File: src/rtl/sched_pkg.sv
// sched_pkg: shared constants, requester indices and phase type for the
// serial arithmetic window scheduler.
`default_nettype none

package sched_pkg;

  localparam int ROT_LEN    = 20;
  localparam int PH_WIN_END = 19;

  localparam int REQ_CYC  = 0;
  localparam int REQ_PAGE = 1;
  localparam int REQ_CMP  = 2;

  typedef logic [4:0] phase_t;

  // Round-robin successor over the three requesters (0 -> 1 -> 2 -> 0).
  function automatic logic [1:0] inc_mod3(input logic [1:0] v);
    return (v >= 2'd2) ? 2'd0 : v + 2'd1;
  endfunction

endpackage

`default_nettype wire

File: src/rtl/mdl_rot20gen.sv
// mdl_rot20gen: 20-phase timing rotator advanced on the 2 MHz enable, with
// recovery from illegal phase values and an active-low one-hot decode.
`default_nettype none

module mdl_rot20gen
  import sched_pkg::*;
(
  input  logic                clk,
  input  logic                rst_n,
  input  logic                clk_en_n,
  output phase_t              phase,
  output logic [ROT_LEN-1:0]  rot20_n
);

  // The >= compare also sends any illegal value (20..31) back to phase 0.
  always_ff @(posedge clk) begin
    if (!rst_n) begin
      phase <= '0;
    end else if (!clk_en_n) begin
      if (phase >= phase_t'(PH_WIN_END))
        phase <= '0;
      else
        phase <= phase + phase_t'(1);
    end
  end

  always_comb begin
    rot20_n = '1;
    for (int p = 0; p < ROT_LEN; p++)
      rot20_n[p] = (phase != phase_t'(p));
  end

endmodule

`default_nettype wire

File: src/rtl/mdl_serial_sched.sv
// mdl_serial_sched: per-frame round-robin grant of the shared serial shift
// window (phases WIN_START..19) to the cycle counter, page counter or comparator.
`default_nettype none

module mdl_serial_sched
  import sched_pkg::*;
#(
  parameter int WIN_START = 10,
  parameter int NREQ      = 3
)(
  input  logic                i_MCLK,
  input  logic                i_RST_n,
  input  logic                i_CLK2M_PCEN_n,
  input  logic                i_SCHED_EN,
  input  logic [NREQ-1:0]     i_REQ,
  output logic [ROT_LEN-1:0]  o_ROT20_n,
  output logic                o_GRANT_VLD,
  output logic [1:0]          o_GRANT,
  output logic [NREQ-1:0]     o_SHIFT,
  output logic [NREQ-1:0]     o_CARRY_CLR,
  output logic [NREQ-1:0]     o_DONE
);

  phase_t      phase;
  logic        gvld;
  logic [1:0]  gidx;
  logic [1:0]  rr;
  logic        found;
  logic [1:0]  pick_idx;
  logic [1:0]  cand;

  mdl_rot20gen u_rot (
    .clk      (i_MCLK),
    .rst_n    (i_RST_n),
    .clk_en_n (i_CLK2M_PCEN_n),
    .phase    (phase),
    .rot20_n  (o_ROT20_n)
  );

  // Search rr, rr+1, rr+2 (mod 3); the first set request wins.
  always_comb begin
    found    = 1'b0;
    pick_idx = rr;
    cand     = rr;
    for (int i = 0; i < NREQ; i++) begin
      if (!found && i_REQ[cand]) begin
        found    = 1'b1;
        pick_idx = cand;
      end
      cand = inc_mod3(cand);
    end
  end

  // The grant only changes at the 19 -> 0 wrap, so it spans a whole frame.
  always_ff @(posedge i_MCLK) begin
    if (!i_RST_n) begin
      gvld <= 1'b0;
      gidx <= 2'd0;
      rr   <= 2'd0;
    end else if (!i_CLK2M_PCEN_n && phase == phase_t'(PH_WIN_END)) begin
      if (i_SCHED_EN && found) begin
        gvld <= 1'b1;
        gidx <= pick_idx;
        rr   <= inc_mod3(pick_idx);
      end else begin
        gvld <= 1'b0;
      end
    end
  end

  always_comb begin
    o_SHIFT     = '0;
    o_CARRY_CLR = '0;
    o_DONE      = '0;
    for (int k = 0; k < NREQ; k++) begin
      if (gvld && gidx == 2'(k)) begin
        o_SHIFT[k]     = (phase >= phase_t'(WIN_START));
        o_CARRY_CLR[k] = (phase == phase_t'(WIN_START));
        o_DONE[k]      = (phase == phase_t'(PH_WIN_END));
      end
    end
  end

  assign o_GRANT_VLD = gvld;
  assign o_GRANT     = gidx;

endmodule

`default_nettype wire

File: config.mk
export PLATFORM = asap7
export DESIGN_NAME = mdl_serial_sched
export DESIGN_NICKNAME = d
export VERILOG_FILES = /design/src/rtl/sched_pkg.sv /design/src/rtl/mdl_rot20gen.sv /design/src/rtl/mdl_serial_sched.sv
export SDC_FILE = /design/constraint.sdc
export NUM_CORES = 1
export LEC_CHECK = 0
export ABC_AREA = 0
export BUFFER_PORTS_ARGS = -buffer_cell BUFx4_ASAP7_75t_R
export CORE_ASPECT_RATIO = 1.1
export CORE_UTILIZATION = 26
export CORNER = BC
export CTS_CLUSTER_SIZE = 8
export DETAILED_ROUTE_END_ITERATION = 10
export PLACE_DENSITY = 0.56
export SLEW_MARGIN = 25
export SYNTH_ARGS = -nofsm -noshare
export SYNTH_HDL_FRONTEND = slang
export SYNTH_SLANG_ARGS = --single-unit
File: constraint.sdc
# times in ps, capacitances in fF
create_clock -name i_MCLK -period 190 [get_ports i_MCLK]
set_input_delay 0 -clock i_MCLK [delete_from_list [all_inputs] [get_ports i_MCLK]]
set_output_delay 0 -clock i_MCLK [all_outputs]
set_load 1 [all_outputs]
File: asap7_excerpts/config.mk
# Some lines of asap7/config.mk
# A value set with ?= is a default, which the design's own settings replace.
export DONT_USE_CELLS          = *x1p*_ASAP7* *xp*_ASAP7*
export DONT_USE_CELLS          += SDF* ICG*
export PLACE_DENSITY ?= 0.60
export MIN_ROUTING_LAYER       ?= M2
export MIN_CLK_ROUTING_LAYER   ?= M4
export MAX_ROUTING_LAYER       ?= M7
File: asap7_excerpts/tech.lef
# Some lines of asap7/lef/asap7_tech_1x_201209.lef
LAYER M1
  TYPE ROUTING ;
  DIRECTION VERTICAL ;
  PITCH 0.036 ;
  WIDTH 0.018 ;
END M1
LAYER M2
  TYPE ROUTING ;
  DIRECTION HORIZONTAL ;
  WIDTH 0.018 ;
  PITCH 0.045 0.036 ;
END M2
LAYER M3
  TYPE ROUTING ;
  DIRECTION VERTICAL ;
  PITCH 0.036 ;
  WIDTH 0.018 ;
END M3
LAYER M4
  TYPE ROUTING ;
  DIRECTION HORIZONTAL ;
  PITCH 0.048 ;
  WIDTH 0.024 ;
END M4
LAYER M5
  TYPE ROUTING ;
  DIRECTION VERTICAL ;
  PITCH 0.048 ;
  WIDTH 0.024 ;
END M5
LAYER M6
  TYPE ROUTING ;
  DIRECTION HORIZONTAL ;
  PITCH 0.064 ;
  WIDTH 0.032 ;
END M6
LAYER M7
  TYPE ROUTING ;
  DIRECTION VERTICAL ;
  PITCH 0.064 ;
  WIDTH 0.032 ;
  TYPE ROUTING ;
  DIRECTION VERTICAL ;
END M7
# Some lines of asap7/lef/asap7sc7p5t_28_R_1x_220121a.lef
SITE asap7sc7p5t
  CLASS CORE ;
  SIZE 0.054 BY 0.270 ;
END asap7sc7p5t
File: asap7_excerpts/setRC.tcl
# Some lines of asap7/setRC.tcl
# kohm/um and fF/um, for estimates until the routed wires are extracted.
set_layer_rc -layer M2 -resistance 4.62311E-02 -capacitance 1.84542E-01
set_layer_rc -layer M3 -resistance 3.63251E-02 -capacitance 1.53955E-01
set_layer_rc -layer M4 -resistance 2.03083E-02 -capacitance 1.89434E-01
set_layer_rc -layer M5 -resistance 1.93005E-02 -capacitance 1.71593E-01
set_layer_rc -layer M6 -resistance 1.18619E-02 -capacitance 1.76146E-01
set_layer_rc -layer M7 -resistance 1.25311E-02 -capacitance 1.47030E-01
set_wire_rc -signal -resistance 3.23151E-02 -capacitance 1.73323E-01
set_wire_rc -clock -resistance 5.13971E-02 -capacitance 1.44549E-01
File: asap7_excerpts/cells.lib
/* Excerpt of the cell library that the flow read, with its values unchanged. It holds, for a
   selection of cell families, the type with the most instances after synthesis of run 1. It also
   covers part of the worst setup path after synthesis of run 1. Some of that path's arcs have their
   delay table, with only the index points near the path's slews and loads. Units and nominal
   conditions, the same in each file, are given once. Everything else is left out. */
/* asap7/lib/NLDM/asap7sc7p5t_INVBUF_RVT_FF_nldm_220122.lib.gz */
library (asap7sc7p5t_INVBUF_RVT_FF_nldm_211120) {
  delay_model : table_lookup;
  capacitive_load_unit (1,ff);
  leakage_power_unit : "1pW";
  time_unit : "1ps";
  voltage_unit : "1V";
  nom_temperature : 0;
  nom_voltage : 0.77;
  operating_conditions (PVT_0P77V_0C) {
    process : 1;
    temperature : 0;
    voltage : 0.77;
  }
  lu_table_template (delay_template_7x7_x1) {
    variable_1 : input_net_transition;
    variable_2 : total_output_net_capacitance;
  }
  cell (BUFx6f_ASAP7_75t_R) {
    area : 0.1458;
    pin (Y) {
      direction : output;
      function : "A";
      max_capacitance : 184.32;
      timing () {
        related_pin : "A";
        timing_sense : positive_unate;
        timing_type : combinational;
        cell_rise (delay_template_7x7_x1) {
          index_1 ("5, 10, 20");
          index_2 ("5.76, 11.52");
          values ( \
            "12.8783, 15.8158", \
            "14.4453, 17.3573", \
            "17.0001, 19.9247" \
          );
        }
      }
    }
    pin (A) {
      direction : input;
      capacitance : 1.33316;
    }
  }
  cell (INVx1_ASAP7_75t_R) {
    area : 0.04374;
    leakage_power () {
      value : 32.6162;
    }
    pin (Y) {
      direction : output;
      function : "!A";
      max_capacitance : 46.08;
    }
    pin (A) {
      direction : input;
      capacitance : 0.683716;
    }
  }
}
/* asap7/lib/NLDM/asap7sc7p5t_OA_RVT_FF_nldm_211120.lib.gz */
library (asap7sc7p5t_OA_RVT_FF_nldm_211120) {
  lu_table_template (delay_template_7x7_x1) {
    variable_1 : input_net_transition;
    variable_2 : total_output_net_capacitance;
  }
  cell (OA211x2_ASAP7_75t_R) {
    area : 0.11664;
    pin (Y) {
      direction : output;
      function : "(A1 * B * C) + (A2 * B * C)";
      max_capacitance : 92.16;
      timing () {
        related_pin : "A2";
        timing_sense : positive_unate;
        timing_type : combinational;
        cell_rise (delay_template_7x7_x1) {
          index_1 ("10, 20");
          index_2 ("1.44, 2.88, 5.76");
          values ( \
            "20.1129, 22.9737, 27.7527", \
            "22.9453, 25.7867, 30.5321" \
          );
        }
      }
    }
    pin (A1) {
      direction : input;
      capacitance : 0.541166;
    }
    pin (A2) {
      direction : input;
      capacitance : 0.570419;
    }
    pin (B) {
      direction : input;
      capacitance : 0.437017;
    }
    pin (C) {
      direction : input;
      capacitance : 0.447261;
    }
  }
}
/* asap7/lib/NLDM/asap7sc7p5t_SIMPLE_RVT_FF_nldm_211120.lib.gz */
library (asap7sc7p5t_SIMPLE_RVT_FF_nldm_250407) {
  lu_table_template (delay_template_7x7) {
    variable_1 : input_net_transition;
    variable_2 : total_output_net_capacitance;
  }
  cell (AND4x1_ASAP7_75t_R) {
    area : 0.10206;
    pin (Y) {
      direction : output;
      function : "(A * B * C * D)";
      max_capacitance : 46.08;
      timing () {
        related_pin : "B";
        timing_sense : positive_unate;
        timing_type : combinational;
        cell_rise (delay_template_7x7) {
          index_1 ("20, 40, 80");
          index_2 ("0.72, 1.44, 2.88");
          values ( \
            "23.2168, 26.0965, 30.9288", \
            "26.3191, 29.2817, 34.2178", \
            "30.9595, 33.9873, 38.9708" \
          );
        }
      }
    }
    pin (A) {
      direction : input;
      capacitance : 0.65759;
    }
    pin (B) {
      direction : input;
      capacitance : 0.613859;
    }
    pin (C) {
      direction : input;
      capacitance : 0.612111;
    }
    pin (D) {
      direction : input;
      capacitance : 0.630056;
    }
  }
  cell (NAND2x1_ASAP7_75t_R) {
    area : 0.08748;
    cell_leakage_power : 73.0228;
    leakage_power () {
      value : 73.0228;
    }
    pin (Y) {
      direction : output;
      function : "(!A) + (!B)";
      max_capacitance : 46.08;
      timing () {
        related_pin : "B";
        timing_sense : negative_unate;
        timing_type : combinational;
        cell_fall (delay_template_7x7) {
          index_1 ("10, 20, 40, 80");
          index_2 ("1.44, 2.88, 5.76");
          values ( \
            "8.04685, 11.0664, 16.9149", \
            "9.95867, 13.8238, 19.9753", \
            "12.2779, 17.3905, 25.3686", \
            "14.7092, 21.5665, 32.2384" \
          );
        }
      }
    }
    pin (A) {
      direction : input;
      capacitance : 1.07898;
    }
    pin (B) {
      direction : input;
      capacitance : 1.08055;
    }
  }
  cell (NOR2x2_ASAP7_75t_R) {
    area : 0.1458;
    pin (Y) {
      direction : output;
      function : "(!A * !B)";
      max_capacitance : 92.16;
      timing () {
        related_pin : "B";
        timing_sense : negative_unate;
        timing_type : combinational;
        cell_rise (delay_template_7x7) {
          index_1 ("20, 40, 80");
          index_2 ("2.88, 5.76");
          values ( \
            "12.0381, 16.54", \
            "15.2468, 21.14", \
            "19.5049, 27.2185" \
          );
        }
      }
    }
    pin (A) {
      direction : input;
      capacitance : 2.10831;
    }
    pin (B) {
      direction : input;
      capacitance : 2.22658;
    }
  }
  cell (OR3x1_ASAP7_75t_R) {
    area : 0.08748;
    cell_leakage_power : 72.8067;
    leakage_power () {
      value : 72.8067;
    }
    pin (Y) {
      direction : output;
      function : "(A) + (B) + (C)";
      max_capacitance : 46.08;
    }
    pin (A) {
      direction : input;
      capacitance : 0.653695;
    }
    pin (B) {
      direction : input;
      capacitance : 0.613187;
    }
    pin (C) {
      direction : input;
      capacitance : 0.646268;
    }
  }
}
/* asap7/lib/NLDM/asap7sc7p5t_SEQ_RVT_FF_nldm_220123.lib */
library (asap7sc7p5t_SEQ_RVT_FF_nldm_220123) {
  lu_table_template (delay_template_7x7) {
    variable_1 : input_net_transition;
    variable_2 : total_output_net_capacitance;
  }
  cell (DFFHQNx1_ASAP7_75t_R) {
    area : 0.2916;
    leakage_power () {
      value : 150.698;
    }
    pin (QN) {
      direction : output;
      function : "IQN";
      max_capacitance : 46.08;
      timing () {
        related_pin : "CLK";
        timing_sense : non_unate;
        timing_type : rising_edge;
        cell_rise (delay_template_7x7) {
          index_1 ("5, 10");
          index_2 ("2.88, 5.76");
          values ( \
            "42.5329, 51.6495", \
            "44.0722, 53.2093" \
          );
        }
      }
    }
    pin (CLK) {
      direction : input;
      capacitance : 0.52201;
    }
    pin (D) {
      direction : input;
      capacitance : 0.62135;
    }
    ff (IQN,IQNN) {
      clocked_on : "CLK";
      next_state : "!D";
    }
  }
}
Use of the excerpt's cells after synthesis of run 1

Instances and area:

| cell type                     | number | area of all instances (sq um) |
|---|---|---|
| NAND2x1                       | 20     | 1.750 |
| INVx1                         | 17     | 0.744 |
| OR3x1                         | 14     | 1.225 |
| DFFHQNx1                      | 10     | 2.916 |
| BUFx6f                        | 6      | 0.875 |
| OA211x2                       | 3      | 0.350 |
| NOR2x2                        | 2      | 0.292 |
| AND4x1                        | 1      | 0.102 |
| types not in the excerpt (19) | 58     | 5.861 |
| total                         | 131    | 14.113 |

Worst setup path after synthesis of run 1, arc by arc

No wires, ideal clock.

Path kind: register to register
Launch clock arrival: 0.0 ps

Arc by arc:

| cell type | pins      | edge in and out | input transition (ps) | fanout | load (fF) | cell delay (ps) | arrival at the output (ps) |
|---|---|---|---|---|---|---|---|
| DFFHQNx1  | CLK to QN | rise to rise    | 0.0                   | 7      | 4.91      | 47.4            | 47.4 |
| NAND2x1   | B to Y    | rise to fall    | 37.3                  | 3      | 3.38      | 18.2            | 65.7 |
| NOR2x2    | B to Y    | fall to rise    | 24.4                  | 6      | 5.73      | 17.5            | 83.2 |
| AND4x1    | B to Y    | rise to rise    | 23.7                  | 1      | 1.33      | 26.3            | 109.4 |
| BUFx6f    | A to Y    | rise to rise    | 14.3                  | 8      | 6.85      | 16.1            | 125.5 |
| OA211x2   | A2 to Y   | rise to rise    | 10.4                  | 1      | 0.44      | 18.2            | 143.7 |
| OA211x2   | B to Y    | rise to rise    | 7.3                   | 1      | 0.62      | 18.8            | 162.5 |

Arrival time: 162.5 ps
Data required time: 174.8 ps
Path slack: 12.3 ps

==> reports/qor.csv, run 1 <==
stage,metric,value,unit
logic_synthesis,xor/xnor share of the synthesized area,0.01136,
floorplan,Die ar.,87.77,um2
pwr,Max IR drop VDD,1.575,mV
drt,Pre-antenna DRT Iters,2,
cells_and_area,"most common cell after layout, fill and taps aside",BUFx4,
floorplan,FP Rows,28,
timing,Setup-failing EPs final,0,
pwr,Pint,0.1265,mW
critical_path,FF-to-FF setup slack,14,ps
timing,period utilization,0.9472,
grt,vias in the first global route,1153,
cells_and_area,share of layout cells above drive strength 1,0.4375,
timing,Final Max Slew Viols,0,
cells_and_area,# diodes,0,
grt,largest net degree at the start of global routing,10,
cts,TritonCTS clock tree,built,
timing,Max Fclk,5557,MHz
critical_path,reg-to-reg startpoint,rr[0],
cells_and_area,Final Instance Area,19.81,um2
cts,clock buffer depth,2,
place,Placement Cell Area,19.52,um2
grt,first-pass GRT wire length,497,um
floorplan,Die H,9.726,um
critical_path,worst r2r dst,rr[0],
cts,insertion delay of the later-clocked pin in the worst-skew pair,28,ps
critical_path,Worst Setup SP,u_rot.phase[1],
outcome,status,finished clean,
timing,final hold vios,0,
floorplan,core area,52.66,um2
logic_synthesis,Syn Std Cell Area,14.11,um2
logic_synthesis,Mapped Nets,138,
cts,clock-pin slew on the worst setup and hold paths,14,ps
job,Max-cap violations,0,
worst_hold_path,Tightest Hold Check Type,in -> reg,
logic_synthesis,post-synthesis register bit count,10,
worst_hold_path,WHS Endpoint,o_GRANT_VLD,
pwr,Clock power frac,0.262,
cells_and_area,Non-Filler Instances,232,
floorplan,I/O pin cnt,39,
critical_path,Worst Setup End Kind,output port,
drt,vias per cell,5.211,
logic_synthesis,main combinational cell family by area after synthesis,simple AND/OR/NAND/NOR gates,
place,placed cell count,228,
pwr,overall power,0.1772,mW
drt,antenna-violating nets left,0,
worst_hold_path,Hold Crit Start,i_RST_n,
logic_synthesis,yosys warns,1,
logic_synthesis,area fraction in compound gates after synthesis,0.1880,
cells_and_area,"Net count, final",185,
cells_and_area,area grow syn2layout,40.40,%
drt,uppermost routed layer,M5,
logic_synthesis,sequential area share after synthesis,0.2066,
critical_path,WP data required,190,ps
pwr,Seq pwr share,0.470,
pwr,Sw Share,0.2858,
place,dpl hpwl,269.6,um
drt,via count,1209,
pwr,NetSw,0.05064,mW
cts,root buf cell,BUFx2,
timing,RSZ-0062 raised after global routing,no,
critical_path,Crit Path Max Fanout,7,
timing,post-layout min period,180.0,ps
drt,Iter 0 DRT Violations,8,
timing,Clock Skew,0.4644,ps
logic_synthesis,Adder-Cell Fraction of Synth Area,0,
drt,Routed wire per std cell,1.302,um
cts,post-CTS setup buffers,0,
timing,Slew headroom,0.8407,
drt,WL final,302,um
cts,CTS sink count,10,
critical_path,CP Launch Type,register,
pwr,power per cell area,8942,nW/um2
grt,Total GRT Usage,0.04268,
critical_path,WS Path Type,reg -> out,
timing,worst slew pin tran,50.98,ps
cts,H-tree depth,1,
floorplan,chip width,9.024,um
cts,CTS resizes,0,
worst_hold_path,hold depth,3,
critical_path,FF-to-FF path depth,5,
pwr,Comb pwr share,0.268,
cts,CTS buffer count,3,
logic_synthesis,Simple-Gate Fraction of Synth Area,0.4659,
drt,DRC,0,
drt,routed wl M4,34,um
place,RePlAce Congestion,0.5020,
floorplan,Initial Util,0.2680,
critical_path,WP data arrival,180,ps
logic_synthesis,"Distinct cells, synth",27,
grt,GRT overflow,0,
drt,M2 wire length,114,um
drt,M3 routed wirelength,142,um
logic_synthesis,Mapped Cells,131,
logic_synthesis,"Avg Cell Area, Syn",0.1077,um2
pwr,LEAKAGE,16.00,nW
place,port bufs,38,
cells_and_area,"commonest non-fill, non-tap cells in the layout","BUFx4 (38), NAND2x1 (20), INVx1 (17)",
timing,sum of negative setup slack,0,ps
-- power by group through the flow --
stage	combinational, mW	clock [mW]	sequential [mW]
global route	0.0498	0.0506	0.0833
CTS	0.0478	0.0479	0.0833
detailed placement	0.0473	0	0.0859
global placement	0.0471	0	0.0858
finish	0.0475	0.0464	0.0834
floorplan	0.0356	0	0.0850
-- critical path, stage by stage, from the launching register on --
cell      delay, ps
DFFHQNx1         45
BUFx3            21
INVx1            12
AND2x2           23
NAND2x1          19
NOR2x1           11
BUFx4            20
-- synth_stat cells --
library cell	n	area, um2
OA21x2	3	0.3062
AND4x2	1	0.1166
INVx1	17	0.7436
OR2x4	1	0.1166
AND3x1	10	0.8748
BUFx2	1	0.07290
OA211x2	3	0.3499
NAND2x1	20	1.750
AOI211x1	1	0.1750
AOI21x1	6	0.6998
OAI21x1	1	0.1166
AND4x1	1	0.1021
BUFx6f	6	0.8748
AND2x2	7	0.6124
OR4x1	2	0.2041
XOR2x2	1	0.1604
NOR2x1	7	0.6124
OR2x2	3	0.2624
OR3x2	1	0.1021
BUFx4f	1	0.1166
OR3x1	14	1.225
AND2x4	1	0.1458
NOR2x2	2	0.2916
OA31x2	1	0.2187
DFFHQNx1	10	2.916
AO21x1	9	0.7873
NAND3x1	1	0.1604
-- cells by family (layout without fill, tap and decap cells) --
family	Yosys count	after routing
AND/OR/NAND/NOR	71	71
buffers and inverters	25	70
AO/OA/AOI/OAI	24	24
flip-flops	10	10
XOR/XNOR	1	1
-- through the flow --
step | utilization | hold WS [ps] | worst slack [ps]
after detailed placement | 0.3707 | 21.80 | 10.48
after CTS | 0.3762 | 0.7103 | 7.982
after global placement | 0.3707 | 21.57 | 11.78
after global routing | 0.3762 | 0.3278 | 2.005
final | 0.3762 | 1.447 | 10.04
after floorplan | - | 0.2333 | 12.25
-- worst max-delay path by stage --
stage	slack [ps]	cells past startpoint	endpoint
3_5_place_dp	10	5	rr[0]
5_1_grt	2	6	o_CARRY_CLR[2]
2_1_floorplan	12	6	rr[0]
4_1_cts	8	6	o_CARRY_CLR[2]
6_report	10	6	o_CARRY_CLR[2]
3_3_place_gp	12	5	rr[0]
-- flip-flops by register name, indices dropped and copies added (netlist names) --
signal       cells
u_rot.phase      5
o_GRANT          2
rr               2
o_GRANT_VLD      1
-- cell type report --
cell class                 count  area [um2]
clock buffer                   3      0.2187
fill                         299       32.85
inverter                      17      0.7436
multi-input combinational     96       9.390
sequential                    10       2.916
tap                           56       1.633
timing repair buffer          50       4.913
-- layer usage --
layer  vias up  track usage
M6           0            0
M1         521            -
M3          78      0.08351
M4          12      0.01160
M5           0      0.02240
M7           -            0
M2         598      0.09040
-- what timing repair did --
action,4_1_cts,5_1_grt
setup endpoints to repair,0,0
endpoints found under the hold margin,4,0
hold buffers,1,0
(Power assumes the default switching activity.)
==> inputs of run 2 (changes only) <==
--- a/config.mk
+++ b/config.mk
@@ -13,6 +13,7 @@
 export CTS_CLUSTER_SIZE = 8
 export DETAILED_ROUTE_END_ITERATION = 10
 export PLACE_DENSITY = 0.56
+export RECOVER_POWER = 25
 export SLEW_MARGIN = 25
 export SYNTH_ARGS = -nofsm -noshare
 export SYNTH_HDL_FRONTEND = slang
==> reports/qor.csv, run 2 (synthesis results as in run 1) <==
stage,metric,value,unit,change
timing,worst slew pin tran,50.98,ps,unchanged
grt,vias in the first global route,1153,,unchanged
cts,clock-pin slew on the worst setup and hold paths,14,ps,about the same
worst_hold_path,Hold Crit Start,i_RST_n,,
floorplan,core area,52.66,um2,unchanged
timing,final hold vios,0,,unchanged
grt,largest net degree at the start of global routing,10,,unchanged
timing,Max Fclk,5531,MHz,-0.46%
floorplan,Initial Util,0.2680,,unchanged
cts,H-tree depth,1,,unchanged
cells_and_area,"commonest non-fill, non-tap cells in the layout","BUFx4 (38), NAND2x1 (20), INVx1 (17)",,
timing,period utilization,0.9515,,+0.004354
pwr,power per cell area,8936,nW/um2,about the same
grt,routing usage on M4,0.01160,,unchanged
critical_path,WP data arrival,181,ps,about the same
grt,GRT busiest layer,M2,,
cells_and_area,number of flip-flops in the largest register,5,,unchanged
critical_path,Crit Path Max Fanout,9,,+2
drt,DRC,0,,unchanged
outcome,status,finished clean,,
pwr,LEAKAGE,15.91,nW,-0.52%
critical_path,CP Launch Type,register,,
drt,Routed wire per std cell,1.306,um,+0.33%
cts,TritonCTS clock tree,built,,
cts,post-CTS setup buffers,0,,unchanged
cells_and_area,"most common cell after layout, fill and taps aside",BUFx4,,
job,Max-cap violations,0,,unchanged
place,RePlAce Congestion,0.5020,,unchanged
cells_and_area,Final Instance Area,19.79,um2,-0.15%
drt,Iter 0 DRT Violations,8,,unchanged
cells_and_area,share of layout cells above drive strength 1,0.4375,,unchanged
cts,hold buffer count at CTS,1,,unchanged
critical_path,Worst Setup End Kind,output port,,
timing,RSZ-0062 raised after global routing,no,,
drt,Pre-antenna DRT Iters,2,,unchanged
place,Placement Cell Area,19.52,um2,unchanged
cts,root buf cell,BUFx2,,
critical_path,WP data required,190,ps,about the same
timing,sum of negative setup slack,0,ps,unchanged
drt,M2 wire length,115,um,+0.88%
grt,GR Layer Usage M3,0.08351,,unchanged
cts,clock buffer depth,2,,unchanged
cts,CTS buffer count,3,,unchanged
pwr,Max IR drop VDD,1.575,mV,about the same
grt,GRT overflow,0,,unchanged
drt,antenna-violating nets left,0,,unchanged
critical_path,reg-to-reg startpoint,rr[0],,
floorplan,I/O pin cnt,39,,unchanged
drt,routed wl M4,33,um,-2.9%
cells_and_area,# diodes,0,,unchanged
timing,Slew headroom,0.8407,,unchanged
timing,Clock Skew,0.4644,ps,+0.000002000 ps
critical_path,Worst Setup SP,u_rot.phase[4],,
place,dpl hpwl,269.6,um,unchanged
cts,insertion delay of the later-clocked pin in the worst-skew pair,28,ps,about the same
grt,Total GRT Usage,0.04268,,unchanged
floorplan,FP Rows,28,,unchanged
floorplan,Die ar.,87.77,um2,unchanged
worst_hold_path,Tightest Hold Check Type,in -> reg,,
timing,Final Max Slew Viols,0,,unchanged
cells_and_area,"Net count, final",185,,unchanged
cts,CTS resizes,0,,unchanged
place,port bufs,38,,unchanged
grt,GR Util M2,0.09040,,unchanged
floorplan,chip width,9.024,um,unchanged
timing,Setup-failing EPs final,0,,unchanged
drt,WL final,303,um,+0.33%
drt,M3 routed wirelength,142,um,unchanged
drt,via count,1205,,-0.33%
cts,CTS sink count,10,,unchanged
timing,post-layout min period,180.8,ps,+0.8272 ps
grt,first-pass GRT wire length,497,um,unchanged
critical_path,WS Path Type,reg -> out,,
cells_and_area,area grow syn2layout,40.19,%,
cells_and_area,Largest Register,u_rot.phase,,
floorplan,Die H,9.726,um,unchanged
drt,vias per cell,5.194,,-0.33%
## run 2: changes by cell type in the layout (fill, tap and decap cells not counted)
cell / change
BUFx3: -2
BUFx2: +2
## run 2: metrics by stage
| stage | setup WS, ps | cells | total power, mW | utilization | hold slack (ps) |
|---|---|---|---|---|---|
| CTS | 7.982 | 232 | 0.1791 | 0.3762 | 0.7103 |
| floorplan | 12.25 | 131 | 0.1205 | - | 0.2333 |
| detailed placement | 10.48 | 228 | 0.1332 | 0.3707 | 21.80 |
| global placement | 11.78 | 228 | 0.1329 | 0.3707 | 21.57 |
| global route | 1.989 | 232 | 0.1833 | 0.3757 | 0.3278 |
| finish | 9.209 | 232 | 0.1768 | 0.3757 | 1.448 |
## run 2: final cells by class
cell class | instances | area [um2]
clock buffer | 3 | 0.2187
fill | 300 | 32.88
multi-input combinational | 96 | 9.390
timing repair buffer | 50 | 4.884
tap | 56 | 1.633
inverter | 17 | 0.7436
sequential | 10 | 2.916
## run 2: worst paths after layout
check             depth (start not counted)             to  slack, ps
setup / recovery                          5  o_ROT20_n[13]          9
hold / removal                            3    o_GRANT_VLD          1
setup reg to reg                          5          rr[0]         14
hold reg to reg                           2     o_GRANT[0]         54
## run 2: report_power, final
part | switching [mW] | internal [mW]
clock network | 0.0251 | 0.0213
registers | 0.00165 | 0.0817
logic | 0.0239 | 0.0233
## run 2: metal layers
layer / vias up / part of all wire
M1: 521 / -
M2: 597 / 0.38
M3: 75 / 0.47
M4: 12 / 0.11
M5: 0 / 0.040
M6: 0 / 0
M7: - / 0
## run 2: critical path, cell delays in order, from the launching register on
cell,delay [ps]
DFFHQNx1,44
BUFx2,26
INVx1,10
OR3x1,28
OR3x2,25
BUFx4,18
